===== config.mk =====
export PLATFORM = ihp-sg13g2
export DESIGN_NAME = micro_sequencer
export DESIGN_NICKNAME = d
export VERILOG_FILES = /design/src/rtl/micro_pkg.sv /design/src/rtl/microcode_rom.sv /design/src/rtl/micro_sequencer.sv
export SDC_FILE = /design/constraint.sdc
export NUM_CORES = 1
export LEC_CHECK = 0
export BUFFER_PORTS_ARGS = -buffer_cell sg13g2_buf_2
export CORE_AREA = 18 18 81 84
export CTS_BUF_LIST = sg13g2_buf_2
export DETAILED_ROUTE_END_ITERATION = 12
export DIE_AREA = 0 0 99 102
export SETUP_SLACK_MARGIN = 0.05
export SLEW_MARGIN = 20
export SYNTH_ARGS = -nofsm -noshare
export SYNTH_HDL_FRONTEND = slang
export SYNTH_HIERARCHICAL = 1
export SYNTH_SLANG_ARGS = --single-unit

===== constraint.sdc =====
create_clock -name clk -period 2.33 [get_ports clk]
set_input_delay 0.1165 -clock clk [delete_from_list [all_inputs] [get_ports clk]]
set_output_delay 0.1165 -clock clk [all_outputs]
set_load 0.005 [all_outputs]

===== src/rtl/micro_pkg.sv =====
// Shared width defines, FSM/condition enums, microword layout and NOP constants
// used by the micro-sequencer and its microcode ROM.
`ifndef MICRO_DEFINES_VH
`define MICRO_DEFINES_VH
`define WORD_SIZE 8
`define MEM_MICRO_INSTRUCTION_SIZE 3
`define ALU_MICRO_INSTRUCTION_SIZE 4
`define REG_MICRO_INSTRUCTION_SIZE 3
`endif

package micro_pkg;

    localparam int WORD_W = `WORD_SIZE;
    localparam int MEM_W  = `MEM_MICRO_INSTRUCTION_SIZE;
    localparam int ALU_W  = `ALU_MICRO_INSTRUCTION_SIZE;
    localparam int REG_W  = `REG_MICRO_INSTRUCTION_SIZE;

    localparam int OP_SEQ3  = 1;
    localparam int OP_CONDZ = 2;
    localparam int OP_HLT   = 3;
    localparam int OP_LONG  = 4;
    localparam int OP_FLAGS = 5;

    typedef enum logic [1:0] {
        FETCH = 2'd0,
        EXEC  = 2'd1,
        HALT  = 2'd2
    } state_t;

    typedef enum logic [1:0] {
        COND_NONE     = 2'd0,
        COND_IF_ZERO  = 2'd1,
        COND_IF_CARRY = 2'd2,
        COND_IF_NZERO = 2'd3
    } cond_t;

    typedef struct packed {
        logic [MEM_W-1:0] mem_op;
        logic [ALU_W-1:0] alu_op;
        logic [REG_W-1:0] reg_op;
        cond_t            cond;
        logic             last;
        logic             hlt;
    } microword_t;

    localparam logic [MEM_W-1:0] MEM_NOP = '0;
    localparam logic [ALU_W-1:0] ALU_NOP = '0;
    localparam logic [REG_W-1:0] REG_NOP = '0;

    // Unmapped ROM entries behave as a single do-nothing step.
    localparam microword_t MICRO_NOP = '{
        mem_op: MEM_NOP,
        alu_op: ALU_NOP,
        reg_op: REG_NOP,
        cond:   COND_NONE,
        last:   1'b1,
        hlt:    1'b0
    };

    function automatic microword_t mw(input int mem, input int alu, input int rg,
                                      input cond_t c, input logic last, input logic hlt);
        microword_t w;
        w.mem_op = MEM_W'(mem);
        w.alu_op = ALU_W'(alu);
        w.reg_op = REG_W'(rg);
        w.cond   = c;
        w.last   = last;
        w.hlt    = hlt;
        return w;
    endfunction

    function automatic logic cond_true(input cond_t c, input logic zero, input logic carry);
        logic ok;
        case (c)
            COND_IF_ZERO:  ok = zero;
            COND_IF_CARRY: ok = carry;
            COND_IF_NZERO: ok = ~zero;
            default:       ok = 1'b1;
        endcase
        return ok;
    endfunction

endpackage


===== src/rtl/microcode_rom.sv =====
// Combinational microcode store indexed by {opcode, step}; anything not listed
// is a single NOP step that completes the instruction.
module microcode_rom
    import micro_pkg::*;
#(
    parameter int OPCODE_W = 4,
    parameter int STEP_W   = 2
) (
    input  logic [OPCODE_W-1:0] opcode,
    input  logic [STEP_W-1:0]   step,
    output microword_t          word
);

    always_comb begin
        word = MICRO_NOP;
        case (int'(opcode))
            OP_SEQ3: begin
                case (int'(step))
                    0:       word = mw(1, 0, 0, COND_NONE, 1'b0, 1'b0);
                    1:       word = mw(0, 2, 1, COND_NONE, 1'b0, 1'b0);
                    2:       word = mw(0, 0, 2, COND_NONE, 1'b1, 1'b0);
                    default: word = MICRO_NOP;
                endcase
            end
            OP_CONDZ: word = mw(2, 3, 3, COND_IF_ZERO, 1'b1, 1'b0);
            OP_HLT:   word = mw(0, 1, 0, COND_NONE, 1'b1, 1'b1);
            // No last bit anywhere: the step limit is what ends this one.
            OP_LONG: begin
                case (int'(step))
                    0:       word = mw(0, 4, 0, COND_NONE, 1'b0, 1'b0);
                    1:       word = mw(0, 5, 0, COND_NONE, 1'b0, 1'b0);
                    2:       word = mw(0, 6, 0, COND_NONE, 1'b0, 1'b0);
                    3:       word = mw(0, 7, 0, COND_NONE, 1'b0, 1'b0);
                    default: word = MICRO_NOP;
                endcase
            end
            OP_FLAGS: begin
                case (int'(step))
                    0:       word = mw(5, 0, 0, COND_IF_CARRY, 1'b0, 1'b0);
                    1:       word = mw(0, 0, 5, COND_IF_NZERO, 1'b1, 1'b0);
                    default: word = MICRO_NOP;
                endcase
            end
            default: word = MICRO_NOP;
        endcase
    end

endmodule


===== src/rtl/micro_sequencer.sv =====
// FETCH/EXEC/HALT micro-sequencer: latches an opcode, walks its microprogram one
// step per cycle and gates the micro fields, PC hold and memory clock enable.
module micro_sequencer
    import micro_pkg::*;
#(
    parameter int MAX_STEPS = 4,
    parameter int OPCODE_W  = 4,
    localparam int STEP_W   = (MAX_STEPS > 1) ? $clog2(MAX_STEPS) : 1
) (
    input  logic              clk,
    input  logic              reset,
    input  logic [WORD_W-1:0] instruction_code,
    input  logic              zero_flag,
    input  logic              carry_flag,
    input  logic              ext_halt,
    input  logic              resume,
    output logic [MEM_W-1:0]  mem_instruction,
    output logic [ALU_W-1:0]  alu_instruction,
    output logic [REG_W-1:0]  reg_instruction,
    output logic              ce,
    output logic              halt_pc,
    output logic              halted,
    output logic [STEP_W-1:0] step
);

    state_t              state, state_next;
    logic [STEP_W-1:0]   step_q, step_next;
    logic [OPCODE_W-1:0] ir_op, ir_next;
    microword_t          word;
    logic                complete;

    generate
        if (OPCODE_W < WORD_W) begin : g_unused
            logic unused_code_bits;
            assign unused_code_bits = ^instruction_code[WORD_W-1:OPCODE_W];
        end
    endgenerate

    microcode_rom #(
        .OPCODE_W (OPCODE_W),
        .STEP_W   (STEP_W)
    ) u_rom (
        .opcode (ir_op),
        .step   (step_q),
        .word   (word)
    );

    always_ff @(posedge clk or posedge reset) begin
        if (reset) begin
            state  <= FETCH;
            step_q <= '0;
            ir_op  <= '0;
        end else begin
            state  <= state_next;
            step_q <= step_next;
            ir_op  <= ir_next;
        end
    end

    assign step     = step_q;
    assign complete = word.last || (step_q == STEP_W'(MAX_STEPS - 1));

    always_comb begin
        state_next      = state;
        step_next       = step_q;
        ir_next         = ir_op;
        mem_instruction = MEM_NOP;
        alu_instruction = ALU_NOP;
        reg_instruction = REG_NOP;
        ce              = 1'b0;
        halt_pc         = 1'b1;
        halted          = 1'b0;

        case (state)
            FETCH: begin
                ce         = 1'b1;
                ir_next    = instruction_code[OPCODE_W-1:0];
                step_next  = '0;
                state_next = EXEC;
            end
            EXEC: begin
                ce = 1'b1;
                if (cond_true(word.cond, zero_flag, carry_flag)) begin
                    mem_instruction = word.mem_op;
                    alu_instruction = word.alu_op;
                    reg_instruction = word.reg_op;
                end
                // Only the completing step lets the PC move.
                if (complete) begin
                    halt_pc    = 1'b0;
                    step_next  = '0;
                    state_next = (word.hlt || ext_halt) ? HALT : FETCH;
                end else begin
                    step_next = step_q + STEP_W'(1);
                end
            end
            HALT: begin
                halted = 1'b1;
                if (resume && !ext_halt) begin
                    state_next = FETCH;
                end
            end
            default: state_next = FETCH;
        endcase

        // Reset masks the FETCH decode so nothing is enabled while it is held.
        if (reset) begin
            mem_instruction = MEM_NOP;
            alu_instruction = ALU_NOP;
            reg_instruction = REG_NOP;
            ce              = 1'b0;
            halt_pc         = 1'b1;
            halted          = 1'b0;
        end
    end

endmodule


==> impl_results.md, run 1 <==
* Pins over their fanout limit at 0
* Result of the run: completed
* Number of distinct library cell variants in the gate-level netlist after synthesis at 26
* Aggregate global routing overflow at 0
* Final Total Pwr at 0.694 mW
* Register clock-pin slew on the reported worst setup and hold paths at 40 ps
* Starting DRT DRC Count at 81
* Summed instance area of the synthesized netlist at 0.00133 sq mm
* Capture point of the worst reg-to-reg path: step[1]
* Total Die Area at 0.0101 sq mm
* Die boundary height at 102 microns
* Number of setup buffers added after CTS at 0
* Via count of the first global-routing pass at 701
* Post-synthesis net count at 113
* Count of placed standard cells in the final layout, fillers left out at 128
* Worst-path cell chain: nor2b_1, nand4_1, a21oi_1, and2_1, buf_1, nor3_1, buf_2
* Initial DRT Pass Iterations at 4
* Vias per cell at 5.73
* Clock skew after layout at 2.16 ps
* Top-level port count at 29
* Number of antenna violations at the first check in global routing at 0
* CTS sink count at 8
* Maximum level of the CTS H-tree at 1
* CP Class: flop to output pin
* Total of cells resized after clock tree synthesis at 0
* Maximum achievable frequency at 0.661 GHz
* Cell type of the slowest stage on the worst timing path: sg13g2_dfrbpq_1
* Number of well taps at 0
* Routed via count at 734
* Post-synthesis average cell area at 13.5 sq um
* R2R depth at 7
* Peak supply drop at 4.01 mV
* Post-Syn Instances at 99
* First-pass GRT wire length at 4.47 mm
* Routed Antenna Nets at 0
* Hold Crit Endpoint: ir_op[0]
* Final period util at 65.0%
* Worst slew slack as a fraction of its limit at 91.3%
* Power per Cell Area at 457 mW/mm^2
* Area share of the largest cell type after synthesis at 29.4%
* Floorplan die width at 99 microns
* Post-detailed-routing wire length at 2.76 mm
* Overall global routing resource usage at 4.18%
* Leading post-synthesis cells by cell area: sg13g2_dfrbpq_1 (29%), sg13g2_nand3_1 (9.5%), sg13g2_nor3_1 (8.8%)
* Synth warn at 4
* Worst reg2reg setup slack at 1160 ps
* Hold path depth at 2
* Leakage dissipation at 161 nW
* DP Wirelength at 2.23 mm
* Layout overhead on the synthesized area at 13.9%
* Maximum number of pins on one net before global-route repair at 9
* TritonCTS clock tree: built
* Crit path capture type: output pin
* Maximum number of buffers from clock root to sink at 2
* DRC violation count after routing at 0
* Flip-flop and latch count after synthesis at 8
* Final setup violating endpoints at 0
* Antenna diode instance count at 0
* Max FO, Critical Path at 7
* Area leader, netlist: sg13g2_dfrbpq_1
* Total number of nets in the final design at 144
* Initial core utilization at 33.3%
* Share of layout cells above drive strength 1 at 23.4%
* Delay of the slowest cell on the worst path at 260 ps
* Setup Total Neg Slack at 0 ps
* Setup repair after global routing missed its margin: false
* Max-Cap Viols at 0
* Class of the worst hold path: input port to flop
* Metal3 wire len at 915 microns
* Arrival time reported for the critical path endpoint at 1400 ps
* Placement row count at 17
* Hold_buf cts at 0
* Routed Metal4 length at 81 microns
* Fraction of the yosys area taken by sequential cells at 29.4%
* Placer congestion estimate at 0.515
* WL per Instance at 21.5 microns
* Final min period at 1510 ps
* Clock root buffer master: sg13g2_buf_2
* Worst hold path startpoint: instruction_code[0]
* WL Metal2 at 1.76 mm
* Req. time, crit path at 2210 ps
* Final hold violation count at 0
* Port bufs at 23
* Standard cell core area at 0.00401 sq mm
* Worst flop-to-flop path startpoint: ir_op[2]
* Crit start category: flop
* Number of buffers created by CTS at 3
* Worst-skew pair later-pin latency at 160 ps
* Number of slew-limit violations in the final report at 0
* Worst Tran Pin Value at 217 ps
* Placed Cells at 125
how the worst max path moves through the flow:
stage,from,endpoint,slack (ps),depth (start not counted)
after floorplan,ir_op[0],alu_instruction[0],1300,6
after global placement,ir_op[0],mem_instruction[1],1030,7
after detailed placement,ir_op[0],reg_instruction[2],990,7
after CTS,ir_op[0],mem_instruction[1],800,7
after global routing,ir_op[0],mem_instruction[1],620,7
final,ir_op[0],reg_instruction[2],820,7
worst max-delay path, delay by kind of cell (launching register included):
family                 cells  cell delay (ps)
AO/OA/AOI/OAI              1              150
buffers and inverters      2              220
flip-flops                 1              260
AND/OR/NAND/NOR            4              610
logic make-up after synthesis:
| family | Yosys count | share of synthesized area (%) |
|---|---|---|
| simple gates | 59 | 42.2 |
| buf+inv | 13 | 11.6 |
| compound gates | 12 | 8.43 |
| flops | 8 | 29.4 |
| mux | 5 | 6.80 |
| xor+xnor | 1 | 1.09 |
| other cells | 1 | 0.544 |
power breakdown:
| group | switching, mW | internal (mW) |
|---|---|---|
| Combinational | 0.163 | 0.147 |
| Sequential | 0.0618 | 0.267 |
| Clock | 0.0293 | 0.0254 |
cells in the final DEF (no fill, tap or decap), drive strengths merged, types with 4 or more instances in the layout:
master | netlist | layout
nor3 | 14 | 14
nor2 | 4 | 4
inv | 7 | 7
mux2 | 5 | 5
nand3 | 14 | 14
nor2b | 8 | 8
a21oi | 7 | 7
nand2 | 5 | 5
dfrbpq | 8 | 8
buf | 6 | 35
stage by stage:
stage | hold WS, ps | setup WS (ps) | utilization [%] | cell area, sq um
floorplan | 246 | 1300 | - | 1330
global placement | 307 | 1030 | 37.2 | 1490
detailed placement | 308 | 986 | 37.2 | 1490
CTS | 144 | 804 | 37.9 | 1520
finish | 147 | 817 | 37.9 | 1520
global route | 134 | 624 | 37.9 | 1520
flip-flops by register name, indices dropped and copies added (netlist names):
signal  flops
step        2
ir_op       4
state       2
final cells by class:
class	count	area, sq um
timing repair buffer	32	274
fill	268	2490
multi-input combinational	77	780
inverter	7	38.1
clock buffer	3	27.2
tie	1	7.26
sequential	8	392
cells in the mapped netlist:
| cell type | instances |
|---|---|
| sg13g2_a21oi_1 | 7 |
| sg13g2_a22oi_1 | 2 |
| sg13g2_and2_1 | 3 |
| sg13g2_buf_1 | 1 |
| sg13g2_buf_4 | 1 |
| sg13g2_buf_8 | 4 |
| sg13g2_dfrbpq_1 | 8 |
| sg13g2_inv_1 | 7 |
| sg13g2_mux2_1 | 5 |
| sg13g2_nand2_1 | 5 |
| sg13g2_nand2b_1 | 2 |
| sg13g2_nand2b_2 | 1 |
| sg13g2_nand3_1 | 14 |
| sg13g2_nand3b_1 | 2 |
| sg13g2_nand4_1 | 2 |
| sg13g2_nor2_1 | 3 |
| sg13g2_nor2_2 | 1 |
| sg13g2_nor2b_1 | 8 |
| sg13g2_nor3_1 | 13 |
| sg13g2_nor3_2 | 1 |
| sg13g2_nor4_1 | 2 |
| sg13g2_nor4_2 | 1 |
| sg13g2_o21ai_1 | 3 |
| sg13g2_or2_1 | 1 |
| sg13g2_tielo | 1 |
| sg13g2_xnor2_1 | 1 |
metal layers:
| layer | share of wire, % | GRT usage (%) | vias to the layer above |
|---|---|---|---|
| Metal5 | 0 | 0 | - |
| Metal4 | 2.9 | 0 | 0 |
| Metal3 | 33 | 5.05 | 14 |
| Metal2 | 64 | 12.5 | 308 |
| Metal1 | - | - | 412 |
Note: power is estimated with default switching activity, not from simulation.
==> run 2, diff against run 1 <==
clock period = 1.51 ns   (was 2.33 ns; I/O delays follow)
==> run 2 against run 1 <==
Clock skew up 3.5 ps; critical path type unchanged; largest cell class unchanged; combinational power up 75%; largest power group is now combinational cells; first-iteration DRC count up 48%; register-to-register slack worse by 810 ps.
==> impl_results.md, run 2 (synthesized netlist as in run 1, its figures left out) <==
* Result of the run: completed
* Maximum level of the CTS H-tree at 1 (unchanged)
* Max-Cap Viols at 0 (unchanged)
* Via count of the first global-routing pass at 742 (+5.8%)
* Peak supply drop at 5.27 mV (+31%)
* CP Class: flop to output pin
* Layout overhead on the synthesized area at 18.4%
* Total Die Area at 0.0101 sq mm (unchanged)
* Die boundary height at 102 microns (unchanged)
* Antenna diode instance count at 0 (unchanged)
* CTS sink count at 8 (unchanged)
* Maximum achievable frequency at 0.737 GHz
* Largest register FFs at 4 (unchanged)
* Worst-skew pair later-pin latency at 160 ps (about the same)
* Final min period at 1360 ps
* Total number of nets in the final design at 150 (+4.2%)
* Final setup violating endpoints at 0 (unchanged)
* Placed Cells at 126 (+0.80%)
* Worst Tran Pin Value at 230 ps (+12.8 ps)
* First-pass GRT wire length at 4.90 mm (+9.5%)
* Number of antenna violations at the first check in global routing at 0 (unchanged)
* Pins over their fanout limit at 0 (unchanged)
* Highest-count cells in the layout ignoring fill and taps: sg13g2_buf_2 (28), sg13g2_nand3_1 (14), sg13g2_nor3_1 (13), sg13g2_buf_1 (13)
* Number of well taps at 0 (unchanged)
* Maximum number of pins on one net before global-route repair at 9 (unchanged)
* Leakage dissipation at 158 nW (-1.7%)
* Crit path capture type: output pin
* Uppermost layer routed: Metal4
* Class of the worst hold path: input port to flop
* Top-level port count at 29 (unchanged)
* Starting DRT DRC Count at 120 (+48%)
* Max FO, Critical Path at 6 (-1)
* Port bufs at 23 (unchanged)
* TritonCTS clock tree: built
* Number of buffers created by CTS at 3 (unchanged)
* Placement row count at 17 (unchanged)
* Final standard cell area without fillers at 0.00158 sq mm (+3.9%)
* Initial DRT Pass Iterations at 4 (unchanged)
* Req. time, crit path at 1430 ps (-780 ps)
* Setup repair after global routing missed its margin: false
* Count of placed standard cells in the final layout, fillers left out at 134 (+4.7%)
* Initial core utilization at 33.3% (unchanged)
* WL per Instance at 22.7 microns (+5.4%)
* Floorplan die width at 99 microns (unchanged)
* Placer congestion estimate at 0.509 (-1.1%)
* Clock skew after layout at 5.62 ps (+3.46 ps)
* Standard cell core area at 0.00401 sq mm (unchanged)
* DP Wirelength at 2.44 mm (+9.8%)
* Register clock-pin slew on the reported worst setup and hold paths at 50 ps (about the same)
* Final hold violation count at 0 (unchanged)
* Routed via count at 790 (+7.6%)
* Setup Total Neg Slack at 0 ps (unchanged)
* Number of slew-limit violations in the final report at 0 (unchanged)
* Worst slew slack as a fraction of its limit at 90.8% (-0.51 points)
* Hold_buf cts at 0 (unchanged)
* Aggregate global routing overflow at 0 (unchanged)
* Routed Antenna Nets at 0 (unchanged)
* Commonest non-fill, non-tap cell in the layout: sg13g2_buf_2
* Share of layout cells above drive strength 1 at 27.6% (+4.2 points)
* Post-detailed-routing wire length at 3.04 mm (+10%)
* Metal3 wire len at 972 microns (+6.2%)
* Vias per cell at 5.90 (+2.8%)
* Maximum number of buffers from clock root to sink at 2 (unchanged)
* Register with the most flip-flops: ir_op
* Overall global routing resource usage at 4.42% (+0.24 points)
* Final period util at 89.9%
* Routed Metal4 length at 119 microns (+47%)
* Instance area at placement at 0.00150 sq mm (+0.49%)
* Power per Cell Area at 720 mW/mm^2 (+57%)
* DRC violation count after routing at 0 (unchanged)
* Arrival time reported for the critical path endpoint at 1280 ps (-120 ps)
* Clock root buffer master: sg13g2_buf_2
* WL Metal2 at 1.95 mm (+11%)
* Crit start category: flop
## run 2: cell count changes in the layout (fill, tap and decap cells not counted), sizes merged
cell and delta:
buf +6
## run 2: area by class of cell
cell class                 count  area, sq um
tie                            1         7.26
sequential                     8          396
multi-input combinational     77          789
inverter                       7         38.1
fill                         267         2430
timing repair buffer          38          321
clock buffer                   3         27.2
## run 2: power by group
| part | total (mW) | switching, mW | internal, mW |
|---|---|---|---|
| Clock | 0.0843 | 0.0449 | 0.0393 |
| Sequential | 0.509 | 0.0916 | 0.417 |
| Combinational | 0.543 | 0.284 | 0.258 |
| Total | 1.14 | 0.421 | 0.715 |
## run 2: per-stage QoR
stage               utilization (%)  power [mW]  setup slack (ps)  hold slack [ps]
floorplan                         -       0.924               517              177
global placement               37.4       0.971               258              264
detailed placement             37.4        1.00               222              267
CTS                            38.1        1.10              81.6              103
global route                   39.4        1.22              51.6             88.4
finish                         39.4        1.14               153              107
## run 2: worst paths after layout
check,from,to,slack (ps),cells after the start
worst max-delay path,ir_op[2],mem_instruction[2],150,7
worst min-delay path,instruction_code[0],ir_op[0],110,2
worst max register to register,step[1],step[1],350,7
worst min register to register,ir_op[3],ir_op[3],360,1
max in group asynchronous,reset,ir_op[2],1160,2
min in group asynchronous,reset,ir_op[0],320,2
## run 2: critical path, cell delays in order, from the launching register on
cell,delay (ps)
sg13g2_dfrbpq_1,260
sg13g2_nand2b_2,80
sg13g2_nor4_2,230
sg13g2_xnor2_1,140
sg13g2_and2_2,150
sg13g2_buf_1,130
sg13g2_nor3_1,60
sg13g2_buf_2,80
## run 2: what timing repair did
| action | in CTS | in global routing |
|---|---|---|
| setup endpoints to repair | 4 | 4 |
| setup buffers | 0 | 5 |
| cloned | 0 | 0 |
| pin swaps | 0 | 3 |
| resized for setup | 1 | 5 |
## run 2: layer usage
| layer | global-route usage [%] | vias up |
|---|---|---|
| Metal3 | 4.57 | 28 |
| Metal2 | 14.2 | 340 |
| Metal4 | 0 | 0 |
| Metal1 | - | 422 |
| Metal5 | 0 | - |
==> run 3, diff against run 2 <==
ABC_AREA = 1   (was not set)
==> run 3 against run 2 <==
Via count is 9.5% lower; wire length decreased by 18%; highest routed layer unchanged; final cell count grew 0.75%; critical endpoint is now mem_instruction[0]; non-clock buffer count down 5; register-to-register slack better by 140 ps; setup slack improved by 29 ps; utilization down 1.4 points; global-route usage fell by 0.79 points; area after synthesis shrank 6.4%; sequential cell count stayed put.
==> impl_results.md, run 3 <==
* Leakage dissipation at 160 nW (+1.2%)
* Port bufs at 23 (unchanged)
* Highest-count cells in the layout ignoring fill and taps: sg13g2_buf_2 (26), sg13g2_nand3_1 (17), sg13g2_inv_1 (13), sg13g2_nand2_1 (13), sg13g2_nor3_1 (13)
* Crit start category: flop
* Max FO, Critical Path at 7 (+1)
* List of most frequent post-synthesis cells: sg13g2_nand3_1 (17), sg13g2_inv_1 (13), sg13g2_nand2_1 (13), sg13g2_nor3_1 (13), sg13g2_dfrbpq_1 (8)
* Number of antenna violations at the first check in global routing at 0 (unchanged)
* Maximum achievable frequency at 0.753 GHz (+2.2%)
* Cell family with most CP delay: simple AND/OR/NAND/NOR gates
* Worst Tran Pin Value at 189 ps (-41.3 ps)
* Most prevalent standard cell on the critical path: sg13g2_nand2_1
* Number of distinct library cell variants in the gate-level netlist after synthesis at 22 (-15%)
* Initial DRT Pass Iterations at 4 (unchanged)
* Overall global routing resource usage at 3.63% (-0.79 points)
* Leading post-synthesis cells by cell area: sg13g2_dfrbpq_1 (31%), sg13g2_nand3_1 (12%), sg13g2_nor3_1 (9.4%)
* Clock skew after layout at 5.50 ps (-0.116 ps)
* DRC violation count after routing at 0 (unchanged)
* Post-Syn Instances at 102 (+3.0%)
* WL per Instance at 18.5 microns (-19%)
* Via count of the first global-routing pass at 748 (+0.81%)
* Antenna diode instance count at 0 (unchanged)
* Commonest non-fill, non-tap cell in the layout: sg13g2_buf_2
* Post-synthesis net count at 116 (+2.7%)
* Worst slack after detailed placement at 329 ps (+107 ps)
* Routed Antenna Nets at 0 (unchanged)
* Aggregate global routing overflow at 0 (unchanged)
* Number of buffers created by CTS at 3 (unchanged)
* Final hold violation count at 0 (unchanged)
* Routed via count at 715 (-9.5%)
* Result of the run: completed
* Largest register FFs at 4 (unchanged)
* Register with the most flip-flops: ir_op
* Max-Cap Viols at 0 (unchanged)
* DP Wirelength at 2.13 mm (-13%)
* Worst slew slack as a fraction of its limit at 92.5% (+1.6 points)
* Delay of the slowest cell on the worst path at 210 ps (-50 ps)
* Flip-flop and latch count after synthesis at 8 (unchanged)
* Class of the worst hold path: input port to flop
* Maximum number of buffers from clock root to sink at 2 (unchanged)
* Clock root buffer master: sg13g2_buf_2
* Floorplan die width at 99 microns (unchanged)
* Uppermost layer routed: Metal4
* Hold WS at 116 ps (+9.29 ps)
* TritonCTS clock tree: built
* Final min period at 1330 ps (-29.0 ps)
* Total number of nets in the final design at 151 (+0.67%)
* Worst-path cell chain: inv_4, nand2_2, inv_1, nand3_1, nand2_1, nand2_1, nand2_1, nor2b_2, buf_1, nor3_1, buf_2
* Placement row count at 17 (unchanged)
* Final period util at 87.9% (-1.9 points)
* Core occupancy in the finished layout at 38.0% (-1.4 points)
* Pins over their fanout limit at 0 (unchanged)
* Metal3 wire len at 1.19 mm (+22%)
* Starting DRT DRC Count at 39 (-68%)
* First-pass GRT wire length at 4.23 mm (-14%)
* CP Class: flop to output pin
* Number of well taps at 0 (unchanged)
* Maximum number of pins on one net before global-route repair at 9 (unchanged)
* CTS sink count at 8 (unchanged)
* Register clock-pin slew on the reported worst setup and hold paths at 40 ps (about the same)
* Share of layout cells above drive strength 1 at 32.6% (+5.0 points)
* Layout filler cell count at 282 (+5.6%)
* Maximum level of the CTS H-tree at 1 (unchanged)
* Cell type of the slowest stage on the worst timing path: sg13g2_dfrbpq_1
* Peak supply drop at 10.7 mV (+100%)
* Placer congestion estimate at 0.496 (-2.5%)
* Summed instance area of the synthesized netlist at 0.00125 sq mm (-6.4%)
* Placed Cells at 131 (+4.0%)
* Worst-skew pair later-pin latency at 150 ps (about the same)
* Setup repair after global routing missed its margin: false
* Post-detailed-routing wire length at 2.49 mm (-18%)
* Predominant post-synthesis flop cell: sg13g2_dfrbpq_1
* WL Metal2 at 1.29 mm (-34%)
* Initial core utilization at 31.1% (-2.1 points)
* Top-level port count at 29 (unchanged)
* Buffering stage count on the worst path with inverters included at 4 (+2)
* Count of placed standard cells in the final layout, fillers left out at 135 (+0.75%)
* Final setup violating endpoints at 0 (unchanged)
* Die boundary height at 102 microns (unchanged)
* Smallest setup slack after layout at 182 ps (+29.0 ps)
* Vias per cell at 5.30 (-10%)
* Number of slew-limit violations in the final report at 0 (unchanged)
* Area share of the largest cell type after synthesis at 31.4% (+2.0 points)
* Total Die Area at 0.0101 sq mm (unchanged)
* Routed Metal4 length at 7 microns (-94%)
* Setup Total Neg Slack at 0 ps (unchanged)
* Req. time, crit path at 1430 ps (about the same)
* Layout overhead on the synthesized area at 21.9%
* Dominant cell by count in the synthesized netlist: sg13g2_nand3_1
* Post-synthesis average cell area at 12.2 sq um (-9.1%)
* Crit path capture type: output pin
* Fraction of the yosys area taken by sequential cells at 31.4% (+2.0 points)
* Standard cell core area at 0.00401 sq mm (unchanged)
* Power per Cell Area at 692 mW/mm^2 (-3.8%)
* Area leader, netlist: sg13g2_dfrbpq_1
* Synth warn at 4 (unchanged)
* Arrival time reported for the critical path endpoint at 1250 ps (-30 ps)
[run 3: changes by cell type in the layout (fill, tap and decap cells not counted), moves of 3 or more]
cell | previous run | this run
sg13g2_nand2_1 | 5 | 13
sg13g2_inv_1 | 7 | 13
sg13g2_nor2b_1 | 6 | 0
sg13g2_nor2_2 | 1 | 6
sg13g2_inv_4 | 0 | 4
sg13g2_a21oi_1 | 7 | 4
sg13g2_buf_1 | 13 | 10
sg13g2_nand2_2 | 0 | 3
sg13g2_nand3_1 | 14 | 17
[run 3: layer usage]
| metal | GRT usage, % | vias up |
|---|---|---|
| Metal1 | - | 409 |
| Metal2 | 8.60 | 302 |
| Metal5 | 0 | - |
| Metal4 | 0 | 0 |
| Metal3 | 6.13 | 4 |
[run 3: area by class of cell]
| cell class | instances | area, sq um | share of cell area [%] |
|---|---|---|---|
| tie | 1 | 7.26 | 0.477 |
| inverter | 18 | 122 | 7.99 |
| clock buffer | 3 | 27.2 | 1.79 |
| timing repair buffer | 33 | 281 | 18.5 |
| sequential | 8 | 397 | 26.1 |
| multi-input combinational | 72 | 688 | 45.2 |
[run 3: where the power goes]
part           switching, mW  total, mW  internal [mW]
Clock                 0.0429     0.0822         0.0392
Sequential            0.0791      0.504          0.425
Combinational          0.261      0.467          0.206
Total                  0.383       1.05          0.671
[run 3: path summary, 6_finish.rpt]
| path | startpoint | cells past startpoint | end | slack (ps) |
|---|---|---|---|---|
| min in group asynchronous | reset | 2 | step[1] | 180 |
| max in group asynchronous | reset | 3 | ir_op[3] | 1080 |
| max | ir_op[3] | 11 | mem_instruction[0] | 180 |
| max reg2reg | ir_op[3] | 9 | step[0] | 490 |
| min | instruction_code[3] | 2 | ir_op[3] | 120 |
| min reg2reg | ir_op[2] | 1 | ir_op[2] | 350 |
[run 3: cells by family after synthesis]
group	count (synthesis)	share of synthesized area (%)
buffers and inverters	21	12.9
other	1	0.581
AOI/OAI and AO/OA	7	5.09
DFF	8	31.4
muxes	4	5.81
and+or+nand+nor	60	43.0
xor gates and xnor gates	1	1.16
[run 3: per-stage QoR]
| step | total power, mW | instance area, sq um |
|---|---|---|
| 6_report | 1.05 | 1520 |
| 3_3_place_gp | 0.957 | 1480 |
| 2_1_floorplan | 0.842 | 1250 |
| 3_5_place_dp | 0.968 | 1480 |
| 5_1_grt | 1.15 | 1520 |
| 4_1_cts | 1.05 | 1510 |
[run 3: timing repair]
action / in CTS / in global routing
resized for setup: 0 / 3
hold buffers: 0 / 0
setup buffers: 0 / 1
endpoints found under the setup margin: 0 / 7
[run 3: worst reg2reg max path, stage delays in order (launching register included)]
cell,delay (ps)
sg13g2_dfrbpq_1,210
sg13g2_inv_4,40
sg13g2_nand2_2,60
sg13g2_nor2_2,110
sg13g2_nor2_1,60
sg13g2_nand2_1,40
sg13g2_nand2_1,50
sg13g2_inv_1,40
sg13g2_nand3_1,180
sg13g2_a21oi_1,100
